### config.mk
export PLATFORM = ihp-sg13g2
export DESIGN_NAME = alu_issue_arbiter
export DESIGN_NICKNAME = d
export VERILOG_FILES = /design/src/rtl/alu_issue_arbiter.sv
export SDC_FILE = /design/constraint.sdc
export NUM_CORES = 1
export LEC_CHECK = 0
export BUFFER_PORTS_ARGS = -buffer_cell sg13g2_buf_2
export CAP_MARGIN = 20
export CORE_MARGIN = 35
export CORE_UTILIZATION = 47
export DETAILED_ROUTE_END_ITERATION = 16
export PLACE_DENSITY_LB_ADDON = 0.12
export SLEW_MARGIN = 20
export SYNTH_ARGS = -nofsm -noshare
export SYNTH_HDL_FRONTEND = slang
export SYNTH_SLANG_ARGS = --single-unit
### constraint.sdc
create_clock -name clock -period 1.95 [get_ports clock]
set_input_delay 0.39 -clock clock [delete_from_list [all_inputs] [get_ports clock]]
set_output_delay 0.39 -clock clock [all_outputs]
set_load 0.01 [all_outputs]
### src/rtl/alu_issue_arbiter.sv
// alu_issue_arbiter
//   Shares one single-cycle ALU between NUM_REQ issue ports. Each port owns a
//   one-entry holding slot that is scrubbed every cycle by branch kill/resolve
//   and flush. A round-robin scheduler picks one live slot per cycle and drives
//   the ALU request combinationally from the slot registers. Issue is held off
//   while writeback is stalled.
//
// Ports:
//   clock, reset                 clock, synchronous active-low reset
//   req_valid/req_ready          per-port handshake into the holding slots
//   req_br_mask, req_payload     per-port branch mask / opaque payload (flattened)
//   brupdate_resolve_mask        branches resolved this cycle (cleared from masks)
//   brupdate_mispredict_mask     branches mispredicted this cycle (kill matching)
//   flush                        kills every slot and every incoming request
//   wb_stall                     no issue this cycle
//   alu_req_*                    request to the ALU unit, zero when not granted
//   stall_cycles                 saturating count of cycles with live work, no grant
module alu_issue_arbiter #(
  parameter int NUM_REQ   = 2,
  parameter int BR_MASK_W = 16,
  parameter int PAYLOAD_W = 64,
  parameter int CNT_W     = 16
) (
  input  logic                           clock,
  input  logic                           reset,
  input  logic [NUM_REQ-1:0]             req_valid,
  output logic [NUM_REQ-1:0]             req_ready,
  input  logic [NUM_REQ*BR_MASK_W-1:0]   req_br_mask,
  input  logic [NUM_REQ*PAYLOAD_W-1:0]   req_payload,
  input  logic [BR_MASK_W-1:0]           brupdate_resolve_mask,
  input  logic [BR_MASK_W-1:0]           brupdate_mispredict_mask,
  input  logic                           flush,
  input  logic                           wb_stall,
  output logic                           alu_req_valid,
  output logic [BR_MASK_W-1:0]           alu_req_br_mask,
  output logic [PAYLOAD_W-1:0]           alu_req_payload,
  output logic [1:0]                     alu_req_grant_id,
  output logic [CNT_W-1:0]               stall_cycles
);

  logic [NUM_REQ-1:0]   slot_valid;
  logic [BR_MASK_W-1:0] slot_br_mask [NUM_REQ];
  logic [PAYLOAD_W-1:0] slot_payload [NUM_REQ];
  logic [1:0]           rr_ptr;

  logic [NUM_REQ-1:0]   kill;
  logic [NUM_REQ-1:0]   live;
  logic [NUM_REQ-1:0]   in_kill;
  logic [NUM_REQ-1:0]   grant;
  logic [NUM_REQ-1:0]   accept;
  logic                 any_grant;
  logic                 issue_block;
  logic [1:0]           rr_ptr_next;
  int                   idx;

  // Everything combinational lives in one block so the kill -> grant -> ready
  // chain is evaluated in order without cross-block vector dependencies.
  always_comb begin
    kill             = '0;
    live             = '0;
    in_kill          = '0;
    grant            = '0;
    accept           = '0;
    req_ready        = '0;
    any_grant        = 1'b0;
    idx              = 0;
    alu_req_br_mask  = '0;
    alu_req_payload  = '0;
    alu_req_grant_id = '0;
    rr_ptr_next      = rr_ptr;
    // A reset cycle discards the slots, so nothing may be issued from them.
    issue_block      = wb_stall | ~reset;

    for (int i = 0; i < NUM_REQ; i++) begin
      kill[i]    = flush | (|(brupdate_mispredict_mask & slot_br_mask[i]));
      live[i]    = slot_valid[i] & ~kill[i];
      in_kill[i] = flush |
                   (|(brupdate_mispredict_mask & req_br_mask[i*BR_MASK_W +: BR_MASK_W]));
    end

    // Round-robin search starting at rr_ptr, wrapping modulo NUM_REQ.
    for (int k = 0; k < NUM_REQ; k++) begin
      idx = int'(rr_ptr) + k;
      if (idx >= NUM_REQ) idx = idx - NUM_REQ;
      for (int i = 0; i < NUM_REQ; i++) begin
        if (!any_grant && !issue_block && (i == idx) && live[i]) begin
          any_grant = 1'b1;
          grant[i]  = 1'b1;
        end
      end
    end

    alu_req_valid = any_grant;
    for (int i = 0; i < NUM_REQ; i++) begin
      if (grant[i]) begin
        alu_req_br_mask  = slot_br_mask[i] & ~brupdate_resolve_mask;
        alu_req_payload  = slot_payload[i];
        alu_req_grant_id = 2'(i);
        rr_ptr_next      = (i == NUM_REQ - 1) ? 2'd0 : 2'(i + 1);
      end
      // A slot frees up when empty, issuing, or being killed this cycle.
      req_ready[i] = ~slot_valid[i] | grant[i] | kill[i];
      accept[i]    = req_valid[i] & req_ready[i];
    end
  end

  always_ff @(posedge clock) begin
    if (!reset) begin
      slot_valid <= '0;
      for (int i = 0; i < NUM_REQ; i++) begin
        slot_br_mask[i] <= '0;
        slot_payload[i] <= '0;
      end
    end else begin
      for (int i = 0; i < NUM_REQ; i++) begin
        if (accept[i]) begin
          // A request already killed on arrival is consumed but not held.
          slot_valid[i]   <= ~in_kill[i];
          slot_br_mask[i] <= req_br_mask[i*BR_MASK_W +: BR_MASK_W] & ~brupdate_resolve_mask;
          slot_payload[i] <= req_payload[i*PAYLOAD_W +: PAYLOAD_W];
        end else if (grant[i] | kill[i]) begin
          slot_valid[i] <= 1'b0;
        end else begin
          slot_br_mask[i] <= slot_br_mask[i] & ~brupdate_resolve_mask;
        end
      end
    end
  end

  always_ff @(posedge clock) begin
    if (!reset) begin
      rr_ptr <= 2'd0;
    end else begin
      rr_ptr <= rr_ptr_next;
    end
  end

  always_ff @(posedge clock) begin
    if (!reset) begin
      stall_cycles <= '0;
    end else if ((|live) && !any_grant && (stall_cycles != {CNT_W{1'b1}})) begin
      stall_cycles <= stall_cycles + 1'b1;
    end
  end

endmodule

== After elaboration in Yosys (flattened, before gate mapping) ==
Memories as Yosys holds them, arrays and structs flattened.
Cells that the tools add are included.
Storage, ports and cells
  register bits: 19
  memory bits (writable): 160
  output and inout port bits: 101
  word-level logic and storage cells: 119
  memories kept: 2
Memories
  slot_payload: depth 2, width 64, rd ports 2, clocked after Yosys merged registers in 0, wr ports 2, RTL line 43  | logic [PAYLOAD_W-1:0] slot_payload [NUM_REQ];
  slot_br_mask: depth 2, width 16, rd ports 2, clocked after Yosys merged registers in 0, wr ports 2, RTL line 42  | logic [BR_MASK_W-1:0] slot_br_mask [NUM_REQ];
Operators by class
  add/sub/neg operators: 4
  magnitude comparators: 2
  equal/unequal tests: 3
  muxes and demuxes: 39
  bitwise logic cells: 37
  reductions and logical operators: 28
Operators with widths (number)
  64-bit two-way mux: 4
  16-bit AND: 8
  16-bit two-way mux: 6
  2-bit by 32-bit equality test with 1-bit output, first input constant: 2
  32-bit logical NOT: 2
  32-bit two-way mux: 2
  16-bit OR reduction: 4
  1-bit two-way mux: 27
  1-bit bitwise OR: 17
  16-bit by 1-bit adder with 16-bit output, second input constant: 1
  16-bit inequality test, second input constant: 1
  16-bit NOT: 1
  1-bit logical AND: 13
  1-bit NOT: 7
  1-bit logical NOT: 5
  1-bit AND: 4
  2-bit nonzero test: 2
  2-bit OR reduction: 2
  1-bit by 2-bit subtractor with 3-bit output, second input constant: 1
  2-bit by 2-bit subtractor with 3-bit output, second input constant: 1
  1-bit by 1-bit adder with 2-bit output, second input constant: 1
  1-bit by 2-bit greater-or-equal comparator with 1-bit output, second input constant: 1
  2-bit greater-or-equal comparator, second input constant: 1

== Depth between registers and ports, before layout ==
An unclocked memory read counts as a cell.
  depth in word-level cells: 31
  gate-level depth with buffers: 10
  depth with buffers taken out: 6

== Worst setup path before layout ==
No wires, ideal clock.
  path type: input-to-output
  start point: in brupdate_mispredict_mask[8]
  end point: out alu_req_br_mask[0]
  data arrival time: 1.488 ns
  required time: 1.560 ns
  slack: 0.072 ns
  cell stages on the path: 9
  buffers on the path: 3
  cells stage by stage: a22oi_1 and4_1 buf_1 nand4_1 nor4_1 buf_2 buf_2 a22oi_1 nor2_1
Between the ends
  cells in the longest elaborated chain, start to end: 23
  elaborated cells between the ends (all ways): 31
  those cells by class: 8 x mux; 8 x bitwise; 15 x reduce/logical
RTL lines
  start: declaration: RTL line 31  | input logic [BR_MASK_W-1:0] brupdate_mispredict_mask,
  16-bit AND: RTL line 75  | kill[i] = flush | (|(brupdate_mispredict_mask & slot_br_mask[i]));
  16-bit OR reduction: RTL line 75
  1-bit bitwise OR: RTL line 75
  1-bit NOT: RTL line 76  | live[i] = slot_valid[i] & ~kill[i];
  1-bit AND: RTL line 76
  1-bit logical AND: RTL line 86  | if (!any_grant && !issue_block && (i == idx) && live[i]) begin
  1-bit two-way mux: RTL line 86
  1-bit logical NOT: RTL line 86
  1-bit logical AND (3 in a row): RTL line 86
  1-bit two-way mux: RTL line 86
  1-bit logical NOT: RTL line 86
  1-bit logical AND (3 in a row): RTL line 86
  1-bit two-way mux: RTL line 86
  1-bit logical NOT: RTL line 86
  1-bit logical AND (3 in a row): RTL line 86
  1-bit two-way mux: RTL line 86
  16-bit two-way mux *: RTL line 95  | if (grant[i]) begin
  end: declaration: RTL line 35  | output logic [BR_MASK_W-1:0] alu_req_br_mask,
Mark *: on every way between the ends. The rest lies on a longest branch, timed or not.

==> Flow_metrics.wiki <==
{| class="wikitable"
! Metric !! Value
|-
| Run status || complete, but fails checks
|-
| Violations in the final reports || fanout limit, setup timing
|-
| CTS root buffer || sg13g2_buf_8
|-
| Synthesis-stage register bit count || 179
|-
| Share of cells above drive strength 1 || 25.4%
|-
| Number of port buffers || 297
|-
| Cell Pwr Density || 379 mW/mm²
|-
| Worst setup slack before clock tree synthesis || -330 ps
|-
| Initial standard-cell utilization of the core || between 40% and 50%
|-
| Setup violations, final || 82
|-
| Highest cell delay on the worst timing path || 210 ps
|-
| TritonCTS Buffers || 49
|-
| Critical setup path kind || reg -> out
|-
| Global-route wire length before repair || 76.9 mm
|-
| Critical path cell sequence || a22oi_1 > and4_1 > buf_2 > nand4_1 > buf_1 > and2_2 > buf_8 > buf_8 > a22oi_1 > inv_1 > buf_2
|-
| Commonest register cell after synthesis || sg13g2_dfrbpq_1
|-
| Synthesized area per cell || 16.7 µm²
|-
| Number of DRC violations after detailed-routing iteration 0 || around 700
|-
| Max Cap Viol || 0
|-
| Area overhead of the layout relative to synthesis || 41.6%
|-
| Post-CTS clock slew at the launch and capture registers of the worst setup and hold paths || 30 ps
|-
| Leakage power summed over all cells || 944 nW
|-
| Highest ir drop seen on vdd || ~10 mV
|-
| Count of warnings emitted by yosys || 1
|-
| Unrepaired setup endpoints after global routing || yes
|-
| Post-DR vias/cell || about 5.7
|-
| Clock Latency Late Sink || 380 ps
|-
| Num ports || approximately 300
|-
| Well-Tap Cells || 0
|-
| Clock network fraction of design power || 37.4%
|-
| Total power after layout || 9.80 mW
|-
| Share of power burned in combinational logic || under 10%
|-
| Largest net degree at the start of global routing || 17
|-
| Fmax || 453 MHz
|-
| Ant diodes || 0
|-
| CP Data Arrival Time || 1820 ps
|-
| Number of antenna violations at the first check in global routing || 0
|-
| Die X-Extent || between 200 and 300 µm
|-
| Share of the yosys chip area belonging to registers || 48.0%
|-
| Period minus WS final || 2210 ps
|-
| Startpoint type of the worst setup path || flip-flop
|-
| Final Skew || roughly 17 ps
|-
| Switching power total || 1.68 mW
|-
| Post-synthesis cell area || 0.0183 mm²
|-
| Headroom to the max-slew limit || approximately 83%
|-
| Sink count of the clock tree || 179
|-
| Area enclosed by the die boundary || 0.0714 mm²
|-
| Worst Tran Pin Value || 431 ps
|-
| Number of max-fanout violations in the final report || 1
|-
| # hold bufs at CTS || 0
|-
| Drt first pass iters || 5
|-
| Net total in the final layout || 1949
|-
| Seq pwr share || a little over half
|-
| Final Routed Wirelength || 53.2 mm
|-
| Chip Height || 267 µm
|-
| Antenna-violating nets left || 0
|-
| Internal power component || approximately 8.1 mW
|-
| Grt total ovfl || 0
|-
| Cell with the biggest individual delay on the critical path || sg13g2_and4_1
|-
| Number of instances in the placed design || ~1700
|-
| Hold Vio Cnt, Final || 0
|-
| Crit path setup slack, layout || -257 ps
|-
| CTS tree || built
|-
| Placer Congestion || roughly 0.58
|-
| Instance count of the mapped netlist || between 1000 and 1500
|-
| Floorplan core area || 0.0379 mm²
|-
| Placed wire-length estimate after detailed placement || 44.1 mm
|-
| Average routed wire per standard cell || 30.2 µm
|-
| Total track usage || 9.46%
|-
| Worst Path Required || 1560 ps
|-
| Overall via count from detail_route || 9956
|-
| Critical path capture point type || output pin
|-
| H-tree depth || 5
|-
| Core Rows || between 50 and 60
|-
| Number of global-route vias before repair || 10000
|-
| Pins Over Slew Limit || 0
|-
| Switching Share || 17.1%
|-
| Number of distinct library cells after synthesis || 29
|-
| Count of unresolved DRC violations after routing || 0
|-
| Non-filler cells in the finished layout || between 1500 and 2000
|-
| Buffers from clock root to sink, at most || 3
|-
| Path category of the worst min-delay check || in -> reg
|-
| Fraction of the cycle the final worst path needs || 113%
|-
| Worst Path Max Fanout || 8
|}
[through the flow]
| step | utilization [%] | setup TNS [ps] | cell area [µm²] | hold slack, ps |
|---|---|---|---|---|
| 2_1_floorplan | - | 0 | 19600 | 290 |
| 3_3_place_gp | 62.2 | -22380 | 23600 | 315 |
| 3_5_place_dp | 62.2 | -23580 | 23600 | 317 |
| 4_1_cts | 67.2 | -15360 | 25500 | 183 |
| 5_1_grt | 68.2 | -27270 | 25900 | 183 |
| 6_report | 68.2 | -17480 | 25900 | 206 |
[repair_timing]
action                     in CTS  in global routing
resized for setup              36                 34
setup endpoints to repair      91                108
hold endpoints to repair        0                  0
pin swaps                      26                 49
setup buffers                  24                 18
[path summary, 6_finish.rpt]
| check | start | to | slack, ps | cells after the start |
|---|---|---|---|---|
| max | slot_br_mask[1][10]$_DFFE_PP_ | alu_req_payload[3] | -260 | 11 |
| min | req_br_mask[19] | slot_br_mask[1][3]$_DFFE_PP_ | 210 | 3 |
| max reg2reg | slot_br_mask[1][10]$_DFFE_PP_ | slot_payload[0][30]$_SDFFCE_PN0P_ | 40 | 12 |
| min reg2reg | slot_br_mask[1][3]$_DFFE_PP_ | slot_br_mask[1][3]$_DFFE_PP_ | 320 | 2 |
[power by group through the flow]
stage / registers, mW / clock network [mW] / logic [mW]
finish: 5.28 / 3.67 / 0.851
global route: 5.29 / 3.88 / 0.921
CTS: 5.28 / 3.71 / 0.813
detailed placement: 5.32 / 0 / 0.797
global placement: 5.32 / 0 / 0.788
floorplan: 5.29 / 0 / 0.455
[cells in the mapped netlist, drive strengths merged, types with 2 or more instances]
library cell  count  area share [%]
mux2            134              13
buf              84             4.3
a21o             10            0.69
and4              6            0.48
inv             100             3.0
a22oi           113             6.7
nand2            32             1.3
a21oi            16            0.82
or2              17            0.84
nor2             45             1.8
and2            212              11
nand3b            8            0.56
o21ai            33             1.6
nand4            52             3.1
dfrbpq          179              48
a221oi            3            0.24
nand3            40             2.0
nor3              3            0.15
or3               2            0.14
and3              4            0.28
[per-layer routing]
metal / up-vias / part of all wire [%] / track usage [%] / wire length (µm)
Metal3: 422 / 45 / 15.4 / 24000
Metal5: - / 0.11 / 0 / 59
Metal4: 9 / 5.9 / 0.441 / 3120
Metal1: 5069 / - / - / -
Metal2: 4456 / 49 / 22.7 / 26100
[cell families (layout without fill, tap and decap cells)]
logic type	after synthesis	count (layout)	synth area share, %
compound gates	175	175	10.1
xor+xnor	1	1	0.0794
buf+inv	184	670	7.28
flops	179	179	48.0
mux	134	134	13.3
other cells	2	180	0.0794
simple gates	423	423	21.2
[state kept, by name (all words and copies together), names as in the netlist]
signal	flops
slot_payload	128
slot_br_mask	32
rr_ptr	1
slot_valid	2
stall_cycles	16
[placed cells by master (no fill, tap or decap), types with 2 or more instances in the layout]
master	count
sg13g2_buf_2	317
sg13g2_and2_1	211
sg13g2_tiehi	179
sg13g2_dfrbpq_1	164
sg13g2_mux2_1	134
sg13g2_buf_1	134
sg13g2_a22oi_1	113
sg13g2_inv_1	111
sg13g2_buf_8	72
sg13g2_nand4_1	52
sg13g2_nor2_1	44
sg13g2_nand3_1	40
sg13g2_o21ai_1	33
sg13g2_nand2_1	31
sg13g2_buf_16	30
sg13g2_or2_1	17
sg13g2_a21oi_1	15
sg13g2_dfrbpq_2	15
sg13g2_a21o_1	9
sg13g2_nand3b_1	8
sg13g2_and4_1	5
sg13g2_and3_1	4
sg13g2_buf_4	4
sg13g2_a221oi_1	3
sg13g2_nor3_1	2
sg13g2_inv_2	2
sg13g2_or3_1	2
[critical path: cells and delay by family, from the launching register on]
kind | cells | cell delay (ps)
AOI/OAI and AO/OA | 2 | 180
buffers and inverters | 6 | 560
DFF | 1 | 200
and+or+nand+nor | 3 | 500
[area by class of cell]
cell class                 count  area, µm²
clock buffer                  49       1500
clock inverter                13       70.8
fill                        1875      12000
inverter                     100        548
multi-input combinational    733       8200
sequential                   179       8800
tie                          180       1310
timing repair buffer         508       5460
No activity file was read; power rests on OpenSTA's default activity.
